## src/rtl/cmult_seq_ctrl_if.sv

```systemverilog
// Host, multiplier and status signals of the complex-multiplier sequencer.
// master: host/multiplier side that drives the sequencer inputs.
// slave : the sequencer itself.
interface cmult_seq_ctrl_if #(
    parameter int unsigned WIDTH     = 16,
    parameter int unsigned RES_WIDTH = 2 * WIDTH + 1
);
    logic                 run;
    logic                 in_hs;
    logic [WIDTH-1:0]     in_data;
    logic                 in_read;
    logic [WIDTH-1:0]     op_a_re;
    logic [WIDTH-1:0]     op_a_im;
    logic [WIDTH-1:0]     op_b_re;
    logic [WIDTH-1:0]     op_b_im;
    logic                 mult_start;
    logic                 mult_done;
    logic [RES_WIDTH-1:0] mult_re;
    logic [RES_WIDTH-1:0] mult_im;
    logic [RES_WIDTH-1:0] out_data;
    logic                 out_hs;
    logic                 out_ack;
    logic                 busy;
    logic                 done;
    logic                 timeout_err;

    modport master (
        output run, in_hs, in_data, mult_done, mult_re, mult_im, out_ack,
        input  in_read, op_a_re, op_a_im, op_b_re, op_b_im, mult_start,
               out_data, out_hs, busy, done, timeout_err
    );

    modport slave (
        input  run, in_hs, in_data, mult_done, mult_re, mult_im, out_ack,
        output in_read, op_a_re, op_a_im, op_b_re, op_b_im, mult_start,
               out_data, out_hs, busy, done, timeout_err
    );
endinterface

```

## src/rtl/cmult_seq_ctrl.sv

```systemverilog
// Sequencer for the complex multiplier: reads four operand words from the
// host, fires the multiplier, waits (with timeout) for its result and hands
// the real and imaginary result words back to the host. No arithmetic here.
module cmult_seq_ctrl #(
    parameter int unsigned WIDTH     = 16,
    parameter int unsigned RES_WIDTH = 2 * WIDTH + 1,
    parameter int unsigned TIMEOUT   = 255
) (
    input  logic            clk,
    input  logic            reset,
    cmult_seq_ctrl_if.slave bus
);

    localparam int unsigned CNT_W = 8;
    // Counter value in the last wait cycle before the timeout fires.
    localparam logic [CNT_W-1:0] TMO_LAST = CNT_W'(TIMEOUT - 1);

    typedef enum logic [2:0] {
        S_IDLE,
        S_RD_WAIT_1,
        S_RD_WAIT_0,
        S_MULT_START,
        S_MULT_WAIT,
        S_WR_WAIT_1,
        S_WR_WAIT_0,
        S_DONE
    } state_t;

    state_t               state_q;
    logic [1:0]           word_cnt_q;
    logic [CNT_W-1:0]     tmo_cnt_q;
    logic [WIDTH-1:0]     op_a_re_q;
    logic [WIDTH-1:0]     op_a_im_q;
    logic [WIDTH-1:0]     op_b_re_q;
    logic [WIDTH-1:0]     op_b_im_q;
    logic [RES_WIDTH-1:0] res_im_q;
    logic [RES_WIDTH-1:0] out_data_q;
    logic                 out_hs_q;
    logic                 in_read_q;
    logic                 mult_start_q;
    logic                 done_q;
    logic                 busy_q;
    logic                 timeout_err_q;

    // Transaction FSM with registered outputs; pulses default low every cycle.
    always_ff @(posedge clk or posedge reset) begin
        if (reset) begin
            state_q       <= S_IDLE;
            word_cnt_q    <= 2'd0;
            tmo_cnt_q     <= '0;
            op_a_re_q     <= '0;
            op_a_im_q     <= '0;
            op_b_re_q     <= '0;
            op_b_im_q     <= '0;
            res_im_q      <= '0;
            out_data_q    <= '0;
            out_hs_q      <= 1'b0;
            in_read_q     <= 1'b0;
            mult_start_q  <= 1'b0;
            done_q        <= 1'b0;
            busy_q        <= 1'b0;
            timeout_err_q <= 1'b0;
        end else begin
            in_read_q    <= 1'b0;
            mult_start_q <= 1'b0;
            done_q       <= 1'b0;

            case (state_q)
                S_IDLE: begin
                    if (bus.run) begin
                        word_cnt_q    <= 2'd0;
                        timeout_err_q <= 1'b0;
                        busy_q        <= 1'b1;
                        state_q       <= S_RD_WAIT_1;
                    end
                end

                S_RD_WAIT_1: begin
                    if (bus.in_hs) begin
                        case (word_cnt_q)
                            2'd0: op_a_re_q <= bus.in_data;
                            2'd1: op_a_im_q <= bus.in_data;
                            2'd2: op_b_re_q <= bus.in_data;
                            2'd3: op_b_im_q <= bus.in_data;
                        endcase
                        in_read_q <= 1'b1;
                        state_q   <= S_RD_WAIT_0;
                    end
                end

                // Wait for the host to drop in_hs so each word is read once.
                S_RD_WAIT_0: begin
                    if (!bus.in_hs) begin
                        if (word_cnt_q == 2'd3) begin
                            mult_start_q <= 1'b1;
                            state_q      <= S_MULT_START;
                        end else begin
                            word_cnt_q <= word_cnt_q + 2'd1;
                            state_q    <= S_RD_WAIT_1;
                        end
                    end
                end

                S_MULT_START: begin
                    tmo_cnt_q <= '0;
                    state_q   <= S_MULT_WAIT;
                end

                // A result in the final allowed cycle beats the timeout.
                S_MULT_WAIT: begin
                    if (bus.mult_done) begin
                        out_data_q <= bus.mult_re;
                        res_im_q   <= bus.mult_im;
                        word_cnt_q <= 2'd0;
                        out_hs_q   <= 1'b1;
                        state_q    <= S_WR_WAIT_1;
                    end else begin
                        tmo_cnt_q <= tmo_cnt_q + CNT_W'(1);
                        if (tmo_cnt_q == TMO_LAST) begin
                            timeout_err_q <= 1'b1;
                            busy_q        <= 1'b0;
                            state_q       <= S_IDLE;
                        end
                    end
                end

                S_WR_WAIT_1: begin
                    if (bus.out_ack) begin
                        out_hs_q <= 1'b0;
                        state_q  <= S_WR_WAIT_0;
                    end
                end

                // Real part goes first, then the latched imaginary part.
                S_WR_WAIT_0: begin
                    if (!bus.out_ack) begin
                        if (word_cnt_q == 2'd0) begin
                            word_cnt_q <= 2'd1;
                            out_data_q <= res_im_q;
                            out_hs_q   <= 1'b1;
                            state_q    <= S_WR_WAIT_1;
                        end else begin
                            done_q  <= 1'b1;
                            state_q <= S_DONE;
                        end
                    end
                end

                S_DONE: begin
                    busy_q  <= 1'b0;
                    state_q <= S_IDLE;
                end

                default: begin
                    busy_q  <= 1'b0;
                    out_hs_q <= 1'b0;
                    state_q <= S_IDLE;
                end
            endcase
        end
    end

    // Drive the interface from the output registers.
    assign bus.in_read     = in_read_q;
    assign bus.op_a_re     = op_a_re_q;
    assign bus.op_a_im     = op_a_im_q;
    assign bus.op_b_re     = op_b_re_q;
    assign bus.op_b_im     = op_b_im_q;
    assign bus.mult_start  = mult_start_q;
    assign bus.out_data    = out_data_q;
    assign bus.out_hs      = out_hs_q;
    assign bus.busy        = busy_q;
    assign bus.done        = done_q;
    assign bus.timeout_err = timeout_err_q;

endmodule

```

## src/flat_wrapper.sv

```systemverilog
// flat-port wrapper written by rule: the top's interface ports become plain ports
module cmult_seq_ctrl_flat 
#(
    parameter int unsigned WIDTH     = 16,
    parameter int unsigned RES_WIDTH = 2 * WIDTH + 1,
    parameter int unsigned TIMEOUT   = 255
)
  (clk, reset, bus_run, bus_in_hs, bus_in_data, bus_mult_done, bus_mult_re, bus_mult_im, bus_out_ack, bus_in_read, bus_op_a_re, bus_op_a_im, bus_op_b_re, bus_op_b_im, bus_mult_start, bus_out_data, bus_out_hs, bus_busy, bus_done, bus_timeout_err);
  cmult_seq_ctrl_if #(.WIDTH(WIDTH), .RES_WIDTH(RES_WIDTH)) bus_i ();
  input  logic clk;
  input  logic reset;
  input wire logic [$bits(bus_i.run)-1:0] bus_run;
  input wire logic [$bits(bus_i.in_hs)-1:0] bus_in_hs;
  input wire logic [$bits(bus_i.in_data)-1:0] bus_in_data;
  input wire logic [$bits(bus_i.mult_done)-1:0] bus_mult_done;
  input wire logic [$bits(bus_i.mult_re)-1:0] bus_mult_re;
  input wire logic [$bits(bus_i.mult_im)-1:0] bus_mult_im;
  input wire logic [$bits(bus_i.out_ack)-1:0] bus_out_ack;
  output wire logic [$bits(bus_i.in_read)-1:0] bus_in_read;
  output wire logic [$bits(bus_i.op_a_re)-1:0] bus_op_a_re;
  output wire logic [$bits(bus_i.op_a_im)-1:0] bus_op_a_im;
  output wire logic [$bits(bus_i.op_b_re)-1:0] bus_op_b_re;
  output wire logic [$bits(bus_i.op_b_im)-1:0] bus_op_b_im;
  output wire logic [$bits(bus_i.mult_start)-1:0] bus_mult_start;
  output wire logic [$bits(bus_i.out_data)-1:0] bus_out_data;
  output wire logic [$bits(bus_i.out_hs)-1:0] bus_out_hs;
  output wire logic [$bits(bus_i.busy)-1:0] bus_busy;
  output wire logic [$bits(bus_i.done)-1:0] bus_done;
  output wire logic [$bits(bus_i.timeout_err)-1:0] bus_timeout_err;
  assign bus_i.run = bus_run;
  assign bus_i.in_hs = bus_in_hs;
  assign bus_i.in_data = bus_in_data;
  assign bus_i.mult_done = bus_mult_done;
  assign bus_i.mult_re = bus_mult_re;
  assign bus_i.mult_im = bus_mult_im;
  assign bus_i.out_ack = bus_out_ack;
  assign bus_in_read = bus_i.in_read;
  assign bus_op_a_re = bus_i.op_a_re;
  assign bus_op_a_im = bus_i.op_a_im;
  assign bus_op_b_re = bus_i.op_b_re;
  assign bus_op_b_im = bus_i.op_b_im;
  assign bus_mult_start = bus_i.mult_start;
  assign bus_out_data = bus_i.out_data;
  assign bus_out_hs = bus_i.out_hs;
  assign bus_busy = bus_i.busy;
  assign bus_done = bus_i.done;
  assign bus_timeout_err = bus_i.timeout_err;
  cmult_seq_ctrl #(.WIDTH(WIDTH), .RES_WIDTH(RES_WIDTH), .TIMEOUT(TIMEOUT)) u_core (.clk(clk), .reset(reset), .bus(bus_i));
endmodule
```

## config.mk

```make
export PLATFORM = ihp-sg13g2
export DESIGN_NAME = cmult_seq_ctrl_flat
export DESIGN_NICKNAME = d
export VERILOG_FILES = /design/src/rtl/cmult_seq_ctrl_if.sv /design/src/rtl/cmult_seq_ctrl.sv /design/src/flat_wrapper.sv
export SDC_FILE = /design/constraint.sdc
export NUM_CORES = 1
export LEC_CHECK = 0
export BUFFER_PORTS_ARGS = -buffer_cell sg13g2_buf_2
export CAP_MARGIN = 20
export CORE_UTILIZATION = 54
export CTS_BUF_LIST = sg13g2_buf_2 sg13g2_buf_4 sg13g2_buf_8
export DETAILED_ROUTE_END_ITERATION = 8
export PLACE_DENSITY = 0.89
export SETUP_SLACK_MARGIN = 0.3
export SLEW_MARGIN = 20
export SYNTH_ARGS = -nofsm -noshare
export SYNTH_HDL_FRONTEND = slang
export SYNTH_SLANG_ARGS = --single-unit
```

## constraint.sdc

```tcl
create_clock -name clk -period 3.3 [get_ports clk]
set_clock_uncertainty 0.05 [all_clocks]
set_input_delay 0.165 -clock clk [delete_from_list [all_inputs] [get_ports clk]]
set_output_delay 0.165 -clock clk [all_outputs]
set_load 0.02 [all_outputs]
```

### After elaboration in Yosys (flattened, before gate mapping)

Index checks and enable logic that the tools add are counted.

| storage, ports and cells | value |
|---|---|
| register bits | 149 |
| output and inout bits | 103 |
| word-level logic and storage cells | 103 |

| operators by class | value |
|---|---|
| add/sub/neg operators | 2 |
| eq/ne operators | 22 |
| muxes and demuxes | 44 |
| reductions and logical operators | 20 |

Operators by type and width:

| kind | count |
|---|---|
| 33-bit 2-to-1 mux | 3 |
| 33-bit one-hot mux with 2 select lines | 1 |
| 3-bit one-hot mux with 8 select lines | 1 |
| 3-bit 2-to-1 mux | 7 |
| 1-bit 2-to-1 mux | 18 |
| 2-bit 2-to-1 mux | 8 |
| 2-bit != test (second input constant) | 8 |
| 8-bit one-hot mux with 2 select lines | 1 |
| 3-bit == test (second input constant) | 4 |
| 3-bit AND reduction | 4 |
| 4-bit AND reduction | 3 |
| 8-bit by 1-bit adder with 8-bit output (second input constant) | 1 |
| 8-bit == test (second input constant) | 1 |
| 8-bit 2-to-1 mux | 1 |
| 2-bit one-hot mux with 4 select lines | 1 |
| 7-bit AND reduction | 1 |
| 3-bit by 2-bit == test with 1-bit output (second input constant) | 2 |
| 1-bit one-hot mux with 3 select lines | 2 |
| 6-bit AND reduction | 1 |
| 2-bit nonzero test | 3 |
| 3-bit nonzero test | 2 |
| 5-bit AND reduction | 1 |
| 2-bit == test (second input constant) | 2 |
| 2-bit by 1-bit != test with 1-bit output (second input constant) | 2 |
| other kinds (9) | 10 |

### Depth between registers and ports, before layout

Gate-level depths: netlist of run 1.

| logic depth | value |
|---|---|
| word-level depth | 4 |
| mapped depth | 7 |

### Worst setup path after synthesis of run 1

No wires, ideal clock.

| path | value |
|---|---|
| kind | reg-to-reg |
| start point | reg u_core.state_q[0] |
| end point | reg u_core.op_b_re_q[0], in the netlist u_core.bus.op_b_re[0] |
| library setup time | 0.122 ns |
| data arrival time | 0.967 ns |
| required time | 3.128 ns |
| slack | 2.161 ns |
| cell stages (with the launch flop) | 8 |
| buffers on the path | 3 |
| period minus slack after synthesis | 1.139 ns |
| cells stage by stage | dfrbpq_1 > buf_8 > nor2b_2 > nand3_1 > nor3_2 > buf_4 > buf_8 > mux2_1 |

| on the way | value |
|---|---|
| word-level cells in the longest chain between the ends | 2 |

Ends and longest elaborated chain:

| element | RTL line | text |
|---|---|---|
| start: declaration | cmult_seq_ctrl.sv:29 | `state_t state_q;` |
| start signal: assignment | cmult_seq_ctrl.sv:48 | `state_q <= S_IDLE;` |
| start signal: assignment | cmult_seq_ctrl.sv:74 | `state_q <= S_RD_WAIT_1;` |
| start signal: assignment | cmult_seq_ctrl.sv:87 | `state_q <= S_RD_WAIT_0;` |
| 3-bit by 1-bit == test with 1-bit output | cmult_seq_ctrl.sv:68 | `case (state_q)` |
| 3-bit AND reduction (no line) | - |  |
| end signal: assignment | cmult_seq_ctrl.sv:83 | `2'd2: op_b_re_q <= bus.in_data;` |
| end: declaration | cmult_seq_ctrl.sv:34 | `logic [WIDTH-1:0] op_b_re_q;` |

Every way passes these cells.
A chain may end at the register's enable or synchronous reset.

### Worst setup path after layout of run 1

| path | value |
|---|---|
| start point | reg u_core.state_q[1] |
| end point | reg u_core.res_im_q[24] |

| on the way | value |
|---|---|
| word-level cells in the longest chain between the ends | 2 |

Ends and longest elaborated chain:

| element | RTL line | text |
|---|---|---|
| 3-bit == test | cmult_seq_ctrl.sv:68 |  |
| 2-bit AND reduction (no line) | - |  |
| end signal: assignment | cmult_seq_ctrl.sv:113 | `res_im_q <= bus.mult_im;` |
| end: declaration | cmult_seq_ctrl.sv:36 | `logic [RES_WIDTH-1:0] res_im_q;` |

Every way passes these cells.

==> results_dict.tcl, run 1 <==
set metrics [dict create \
    status "finished, violations left" \
    violations "fanout limit" \
    period_needed_ns 1.85 \
    instances_no_fill 741 \
    leakagePower_nw 520 \
    syn_inst 445 \
    tns_ns 0 \
    p_seq_frac 0.527 \
    required_ns 3.43 \
    cpPeakStageDelay_ns 0.32 \
    hp-class "in2reg" \
    nets 820 \
    route.detailed.drc 0 \
    wl_metal3_mm 11.8 \
    crit_arrival_ns 1.97 \
    n_tap_cell 0 \
    critPathMaxFanout 8 \
    diodes 0 \
    switchingPower_mw 1.70 \
    period_share 0.560 \
    finish.utilization 0.711 \
    avgViaCountPerCell 6.02 \
    critPathLaunchType "flip-flop" \
    final_area_mm2 0.0150 \
    crit_chain "buf_1 -> nor2_2 -> nand3_1 -> buf_4 -> buf_1 -> buf_1 -> mux2_1" \
    setup_viol 0 \
    end_kind "flip-flop" \
    yosys_most_used_dff "dfrbpq_1" \
    grt_use_total 0.0981 \
    gp_congestion 0.588 \
    gr-total-overflow 0 \
    drt-metal2-wl_mm 12.4 \
    fanout_violations 1 \
    p_per_area_mw_per_mm2 478 \
    drv_slew 0 \
    max-cap-violations 0 \
    rrSetupSlack_ns 1.45 \
    cts_root_buf "buf_8" \
    place_inst 657 \
    core_area_mm2 0.0211 \
    antenna_left 0 \
    cts_sinks 149 \
    max_slew_margin 0.772 \
    yosys_warnings 1 \
    core.rowCount 38 \
    die_w_um 182 \
    htree_num_levels 5 \
    placed_cell_area_mm2 0.0134 \
    avgRoutedWirePerCell_um 33.1 \
    ir_drop_mv 5.02 \
    io_pins 191 \
    cp_top_family "buffers and inverters" \
    crit_top_cell "buf_1" \
    yosysSeqAreaShare 0.622 \
    grt_pass1_wl_mm 37.0 \
    die_y_um 182 \
    avgSynthCellArea_um2 26.4 \
    clk_latency_ns 0.30 \
    fmax_mhz 541 \
    rsz0062_at_grt "false" \
    metal4_wirelength_um 396 \
    cp_num_buf_inv 4 \
    num_vias 4458 \
    hold_viol_final 0 \
    grt_pass1_vias 4917 \
    syn_nets 533 \
    ys_seq_elements 149 \
    drive_above_1_share 0.335 \
    p_clk_frac 0.232 \
    cts_buffers 49 \
    io_buffers 190 \
    hold_slack_ns 0.0196 \
    start_util 0.556 \
    synth_cell_type_count 31 \
    syn_to_final_growth_pct 27.8 \
    swShare 0.237 \
    syn_area_mm2 0.0117 \
    intPower_mw 5.46 \
    clk_pin_slew_worst_paths_ns 0.03 \
    antenna_found_initial 0 \
    grt_max_degree 17 \
    first_pass_iters 4 \
    dieArea_mm2 0.0333 \
    power_frac_comb 0.241 \
    initialDrtViolationCount 250 \
    worstSetupPathType "reg2reg" \
    post-cts-setup-buffer-count 0 \
    cts_tree "done" \
    clockBufferDepth 3 \
    crit_path_top_delay_cell "nand3_1" \
    routed_wl_mm 24.6 \
    place_hpwl_mm 18.1 \
    tightest_slew_ns 0.571 \
]
synthesized netlist by cell type (2+ instances only):
| master | count | area [um2] |
|---|---|---|
| dfrbpq_1 | 149 | 7300 |
| buf_4 | 9 | 131 |
| buf_2 | 9 | 81.6 |
| inv_1 | 8 | 43.5 |
| buf_8 | 5 | 118 |
| xor2_1 | 2 | 29.0 |
| a21oi_1 | 8 | 72.6 |
| o21ai_1 | 14 | 127 |
| nand2b_1 | 2 | 18.1 |
| nor3_2 | 3 | 49.0 |
| and2_1 | 4 | 36.3 |
| nor3_1 | 6 | 54.4 |
| mux2_1 | 170 | 3080 |
| nand3b_1 | 4 | 50.8 |
| nand4_1 | 3 | 32.7 |
| nor4_1 | 2 | 21.8 |
| nand3_1 | 6 | 54.4 |
| nand2_1 | 11 | 79.8 |
| nor2_1 | 11 | 79.8 |
| buf_1 | 6 | 43.5 |
| nor2b_2 | 2 | 25.4 |
| buf_16 | 2 | 90.7 |
timing repair:
item	in CTS	in global routing
gates resized for setup	0	0
hold buffers	13	11
endpoints found under the hold margin	13	11
metrics by stage:
step	power, mW	worst slack (ns)
after global routing	7.45	1.34
after detailed placement	5.49	1.50
final	7.17	1.45
after floorplan	4.90	0.338
after global placement	5.41	1.58
after CTS	7.18	1.46
power by group through the flow:
stage	Combinational, mW	Sequential [mW]	Clock [mW]
after global routing	1.84	3.84	1.77
after floorplan	0.925	3.98	0
after detailed placement	1.70	3.79	0
final	1.73	3.78	1.66
after global placement	1.64	3.77	0
after CTS	1.72	3.78	1.68
cell families after synthesis:
kind of cell           count (synthesis)  synth area share
XOR/XNOR                               2           0.00247
AND/OR/NAND/NOR                       61            0.0502
multiplexers                         170             0.263
buffers and inverters                 39            0.0433
flip-flops                           149             0.622
AO/OA/AOI/OAI                         24            0.0193
area by class of cell:
class | instances | area [um2]
sequential | 149 | 7300
fill | 834 | 6100
multi-input combinational | 257 | 3930
timing repair buffer | 267 | 2510
clock buffer | 49 | 1160
clock inverter | 11 | 59.9
inverter | 8 | 43.5
flip-flops by register name (all words and copies together) (netlist names), 2 cells and up:
| signal | cells |
|---|---|
| u_core.bus.op_b_im | 16 |
| u_core.res_im_q | 33 |
| u_core.bus.op_b_re | 16 |
| u_core.word_cnt_q | 2 |
| u_core.bus.op_a_im | 16 |
| u_core.bus.op_a_re | 16 |
| u_core.state_q | 3 |
| u_core.bus.out_data | 33 |
| u_core.tmo_cnt_q | 8 |
worst paths after layout:
kind | end | cells after the start | start
worst max register to register | u_core.res_im_q[24]$_DFFE_PP0P_ | 7 | u_core.state_q[1]$_DFFE_PP0P_
worst min register to register | u_core.res_im_q[30]$_DFFE_PP0P_ | 1 | u_core.res_im_q[30]$_DFFE_PP0P_
min in group asynchronous | u_core.bus.op_b_im[0]$_DFFE_PP0P_ | 2 | reset
max in group asynchronous | u_core.bus.out_data[19]$_DFFE_PP0P_ | 6 | reset
worst max-delay path | u_core.res_im_q[24]$_DFFE_PP0P_ | 7 | u_core.state_q[1]$_DFFE_PP0P_
worst min-delay path | u_core.res_im_q[18]$_DFFE_PP0P_ | 2 | bus_mult_im[18]
cell usage in the layout (no fill, tap or decap), types with 2 or more instances in the layout:
cell	synthesis	routed
xor2_1	2	2
buf_8	5	49
nor3_2	3	3
mux2_1	170	170
and2_1	4	4
buf_1	6	52
inv_1	8	19
nand3b_1	4	4
buf_2	9	190
nand2b_1	2	2
a21oi_1	8	8
nor2b_2	2	2
nand2_1	11	11
nor4_1	2	2
dfrbpq_1	149	149
dlygate4sd3_1	0	24
nand4_1	3	3
nor2_1	11	11
o21ai_1	14	14
nor3_1	6	6
nand3_1	6	6
routing by layer:
metal / up-vias / global-route usage / share of wire
Metal1: 2282 / - / -
Metal4: 0 / 0 / 0.016
Metal2: 2099 / 0.234 / 0.50
Metal3: 77 / 0.165 / 0.48
Metal5: - / 0 / 0
(Power assumes the default switching activity.)
==> run 2, diff against run 1 <==
- ABC_AREA: not set -> 1
- CORE_UTILIZATION: 54 -> 49
- PLACE_DENSITY: 0.89 -> 0.85
- clock period: 3.3 -> 1.6 ns (I/O delays scaled with it)
==> results_dict.tcl, run 2 <==
set metrics [dict create \
    avgSynthCellArea_um2 16.9 \
    end_kind "flip-flop" \
    grt_use_total 0.103 \
    layout_common_cells "buf_2 (205), nand2_1 (201), dfrbpq_1 (146)" \
    place_hpwl_mm 20.2 \
    io_buffers 190 \
    finalPower_mw 15.0 \
    critPathMaxFanout 8 \
    start_util 0.504 \
    p_per_area_mw_per_mm2 885 \
    core.rowCount 41 \
    syn_nets 820 \
    antenna_found_initial 0 \
    crit_start "u_core.state_q[0]$_DFFE_PP0P_" \
    worstSetupPathType "reg2reg" \
    fmax_mhz 770 \
    drive_above_1_share 0.286 \
    tns_ns 0 \
    core_area_mm2 0.0245 \
    dieArea_mm2 0.0376 \
    n_tap_cell 0 \
    reg2reg_depth 10 \
    yosysMostFrequentCell "nand2_1" \
    place_inst 970 \
    die_y_um 194 \
    synth_top_cell_area_share 0.590 \
    r2r-end "u_core.bus.out_data[28]$_DFFE_PP0P_" \
    layout_commonest_cell "buf_2" \
    violations "fanout limit" \
    max_slew_margin 0.905 \
    diodes 0 \
    io_pins 191 \
    gp_congestion 0.528 \
    avgViaCountPerCell 5.77 \
    fanout_violations 1 \
    grt_pass1_vias 6189 \
    hp-class "in2reg" \
    leakagePower_nw 629 \
    crit_arrival_ns 1.43 \
    rsz0062_at_grt "true" \
    final_area_mm2 0.0170 \
    avgRoutedWirePerCell_um 26.4 \
    period_share 0.811 \
    clk_pin_slew_worst_paths_ns 0.03 \
    num_vias 6531 \
    htree_num_levels 5 \
    antenna_left 0 \
    instances_no_fill 1132 \
    max-cap-violations 0 \
    critPathLaunchType "flip-flop" \
    synth_common_cells "nand2_1 (202), dfrbpq_1 (149), o21ai_1 (137), inv_1 (65), nand3_1 (49)" \
    required_ns 1.73 \
    yosys_warnings 1 \
    endpoint "u_core.bus.out_data[28]$_DFFE_PP0P_" \
    yosys_most_used_dff "dfrbpq_1" \
    drv_slew 0 \
    rrSetupSlack_ns 0.30 \
    syn_inst 732 \
    synth_cell_type_count 25 \
    yosysSeqAreaShare 0.590 \
    ir_drop_mv 11.7 \
    rr_startpoint "u_core.state_q[0]$_DFFE_PP0P_" \
    first_pass_iters 5 \
    cts_tree "done" \
    synth_largest_area_cell "dfrbpq_1" \
    route.detailed.drc 0 \
    syn_to_final_growth_pct 37.2 \
    ys_seq_elements 149 \
    nets 1211 \
    period_needed_ns 1.30 \
    yosys-top-cells-area "dfrbpq_1 (59%), nand2_1 (12%), o21ai_1 (10%)" \
    hold_viol_final 0 \
    gr-total-overflow 0 \
    cts_sinks 149 \
    grt_max_degree 17 \
    cts_buffers 49 \
    clockBufferDepth 3 \
    placed_cell_area_mm2 0.0141 \
    initialDrtViolationCount 445 \
    grt_pass1_wl_mm 43.8 \
    clk_latency_ns 0.30 \
    syn_area_mm2 0.0124 \
    setup_viol 0 \
    die_w_um 194 \
    tightest_slew_ns 0.238 \
    cts_root_buf "buf_8" \
    status "finished, violations left" \
    routed_wl_mm 29.9 \
    finish.utilization 0.692 \
]
-- run 2: cell families after synthesis --
group	after synthesis	share of synthesized area
XOR/XNOR	1	0.00117
AO/OA/AOI/OAI	148	0.109
AND/OR/NAND/NOR	321	0.211
buffers and inverters	113	0.0891
flip-flops	149	0.590
-- run 2: per-stage QoR --
stage	hold slack (ns)	worst slack, ns
floorplan	0.0859	0.494
global placement	0.168	0.237
detailed placement	0.177	0.167
CTS	0.00240	0.284
global route	0.000425	0.238
finish	0.0187	0.302
-- run 2: worst max-delay path: stages, from the launching register on --
cell and delay (ns):
dfrbpq_2 0.20, inv_2 0.06, nand3_1 0.06, buf_4 0.11, buf_2 0.10, buf_2 0.14, buf_4 0.14, nand2_1 0.09
o21ai_1 0.07, nand3_1 0.12, nand2_1 0.05
-- run 2: report_power, final --
part / total (mW) / switching [mW] / internal [mW]
Clock: 3.42 / 1.16 / 2.26
Sequential: 7.58 / 0.518 / 7.06
Combinational: 4.02 / 2.36 / 1.66
Total: 15.0 / 4.05 / 11.0
-- run 2: area by class of cell --
type | instances | area [um2]
timing repair buffer | 384 | 4070
clock buffer | 49 | 1160
inverter | 69 | 399
multi-input combinational | 470 | 3990
clock inverter | 11 | 59.9
fill | 1071 | 7570
sequential | 149 | 7300
-- run 2: timing repair --
item                       4_1_cts  5_1_grt
setup endpoints to repair       59       80
pin swaps                        5        6
setup buffers                    3       21
hold buffers                    78        0
gates cloned                     0        0
gates resized for setup          7       32
hold endpoints to repair       125        0
-- run 2: routing by layer --
metal / wire length (um) / track usage / vias to the layer above
Metal3: 10900 / 0.136 / 275
Metal5: 0 / 0 / -
Metal4: 2260 / 0.0128 / 0
Metal2: 16700 / 0.281 / 2983
Metal1: - / - / 3273
-- run 2: worst min-delay path by stage --
stage	from	end	slack (ns)	depth (start not counted)
global placement	bus_in_hs	u_core.bus.mult_start$_DFF_PP0_	0.17	2
CTS	bus_mult_re[19]	u_core.bus.out_data[19]$_DFFE_PP0P_	0.002	5
finish	bus_mult_re[21]	u_core.bus.out_data[21]$_DFFE_PP0P_	0.02	5
detailed placement	bus_in_hs	u_core.bus.mult_start$_DFF_PP0_	0.18	2
global route	bus_mult_re[21]	u_core.bus.out_data[21]$_DFFE_PP0P_	0.0004	5
floorplan	bus_out_ack	u_core.bus.done$_DFF_PP0_	0.09	1
==> run 3, diff against run 2 <==
- ABC_AREA: 1 -> 0
- CORE_UTILIZATION: 49 -> 54
- PLACE_DENSITY: 0.85 -> 0.89
- clock period: 1.6 -> 1.3 ns (I/O delays scaled with it)
==> results_dict.tcl, run 3 (synthesized netlist as in run 1, its figures left out) <==
set metrics [dict create \
    io_buffers 190 \
    place_hpwl_mm 18.7 \
    cts_tree "done" \
    grt_use_total 0.127 \
    period_needed_ns 1.17 \
    max_slew_margin 0.901 \
    n_tap_cell 0 \
    violations "fanout limit" \
    crit_path_top_delay_cell "dfrbpq_1" \
    required_ns 1.42 \
    cp_top_family "simple AND/OR/NAND/NOR gates" \
    clk_pin_slew_worst_paths_ns 0.03 \
    num_vias 5377 \
    finalPower_mw 19.6 \
    crit_start "u_core.state_q[0]$_DFFE_PP0P_" \
    hp-class "in2reg" \
    route.detailed.drc 0 \
    leakagePower_nw 451 \
    grt_max_degree 17 \
    critPathLaunchType "flip-flop" \
    rr_startpoint "u_core.state_q[0]$_DFFE_PP0P_" \
    io_pins 191 \
    die_y_um 182 \
    status "finished, violations left" \
    drive_above_1_share 0.380 \
    layout_common_cells "buf_2 (202), mux2_1 (170), dfrbpq_1 (144)" \
    initialDrtViolationCount 528 \
    end_kind "flip-flop" \
    fanout_violations 1 \
    cts_buffers 49 \
    crit_arrival_ns 1.28 \
    tightest_slew_ns 0.248 \
    worstSetupPathType "reg2reg" \
    fillCellCount 594 \
    dieArea_mm2 0.0333 \
    cp_num_buf_inv 3 \
    routed_wl_mm 32.1 \
    cts_root_buf "buf_8" \
    clockBufferDepth 3 \
    core.rowCount 38 \
    diodes 0 \
    period_share 0.897 \
    grt_pass1_wl_mm 46.4 \
    ir_drop_mv 10.9 \
    cpPeakStageDelay_ns 0.18 \
    antenna_left 0 \
    drv_slew 0 \
    clk_latency_ns 0.30 \
    gr-total-overflow 0 \
    min_from "bus_mult_re[12]" \
    core_area_mm2 0.0211 \
    avgViaCountPerCell 6.30 \
    avgRoutedWirePerCell_um 37.6 \
    rsz0062_at_grt "true" \
    die_w_um 182 \
    first_pass_iters 4 \
    layout_commonest_cell "buf_2" \
    gp_congestion 0.593 \
    grt_pass1_vias 5570 \
    crit_top_cell "buf_8" \
    setup_viol 0 \
    hold_viol_final 0 \
    tns_ns 0 \
    syn_to_final_growth_pct 47.6 \
    cts_sinks 149 \
    critPathMaxFanout 5 \
    antenna_found_initial 0 \
    nets 931 \
    start_util 0.556 \
    max-cap-violations 0 \
    crit_chain "nor2b_2 -> nand3_1 -> buf_1 -> nor2_2 -> buf_8 -> buf_8 -> mux2_1" \
    p_per_area_mw_per_mm2 1130 \
    htree_num_levels 5 \
    fmax_mhz 858 \
]
## run 3: worst min-delay path, stage by stage
cell	delay [ns]
buf_2	0.05
mux2_1	0.09
mux2_1	0.10
## run 3: what timing repair did
| item | CTS | global route |
|---|---|---|
| resized for setup | 82 | 18 |
| setup buffers | 39 | 3 |
| pin swaps | 15 | 5 |
| endpoints found under the setup margin | 140 | 147 |
| hold buffers | 72 | 5 |
| hold endpoints to repair | 122 | 8 |
## run 3: layer usage
| layer | track usage | up-vias | routed length (um) |
|---|---|---|---|
| Metal1 | - | 2512 | - |
| Metal2 | 0.344 | 2652 | 17600 |
| Metal3 | 0.178 | 211 | 13000 |
| Metal4 | 0.00473 | 2 | 1440 |
| Metal5 | 0 | - | 19 |
## run 3: final timing paths
| kind | end | slack [ns] | cells past startpoint |
|---|---|---|---|
| setup / recovery | u_core.bus.op_b_im[13]$_DFFE_PP0P_ | 0.13 | 7 |
| hold / removal | u_core.bus.out_data[12]$_DFFE_PP0P_ | 0.02 | 3 |
| setup reg to reg | u_core.bus.op_b_im[13]$_DFFE_PP0P_ | 0.13 | 7 |
| hold reg to reg | u_core.bus.timeout_err$_DFFE_PP0P_ | 0.26 | 2 |
| max in group asynchronous | u_core.res_im_q[28]$_DFFE_PP0P_ | 0.74 | 4 |
| min in group asynchronous | u_core.bus.op_a_im[2]$_DFFE_PP0P_ | 0.03 | 3 |
## run 3: per-stage QoR
step           setup WS (ns)  hold WS [ns]  utilization  area, um2  std cells
2_1_floorplan          0.189        0.0737            -      12000        445
3_3_place_gp           0.128         0.180        0.650      13700        673
3_5_place_dp          0.0773         0.183        0.650      13700        673
4_1_cts                0.199       -0.0733        0.809      17100        845
5_1_grt               0.0775       0.00214        0.821      17300        853
6_report               0.134        0.0224        0.821      17300        853
## run 3: power breakdown
group          internal, mW  switching, mW
combinational          3.02           2.55
clock                  2.80           1.56
sequential             8.83          0.845
total                  14.6           4.95
## run 3: area by class of cell
cell class | count | area (um2) | area share
clock buffer | 50 | 1160 | 0.0672
clock inverter | 11 | 59.9 | 0.00346
inverter | 8 | 49.0 | 0.00283
multi-input combinational | 257 | 4000 | 0.231
sequential | 149 | 7310 | 0.422
timing repair buffer | 378 | 4740 | 0.273
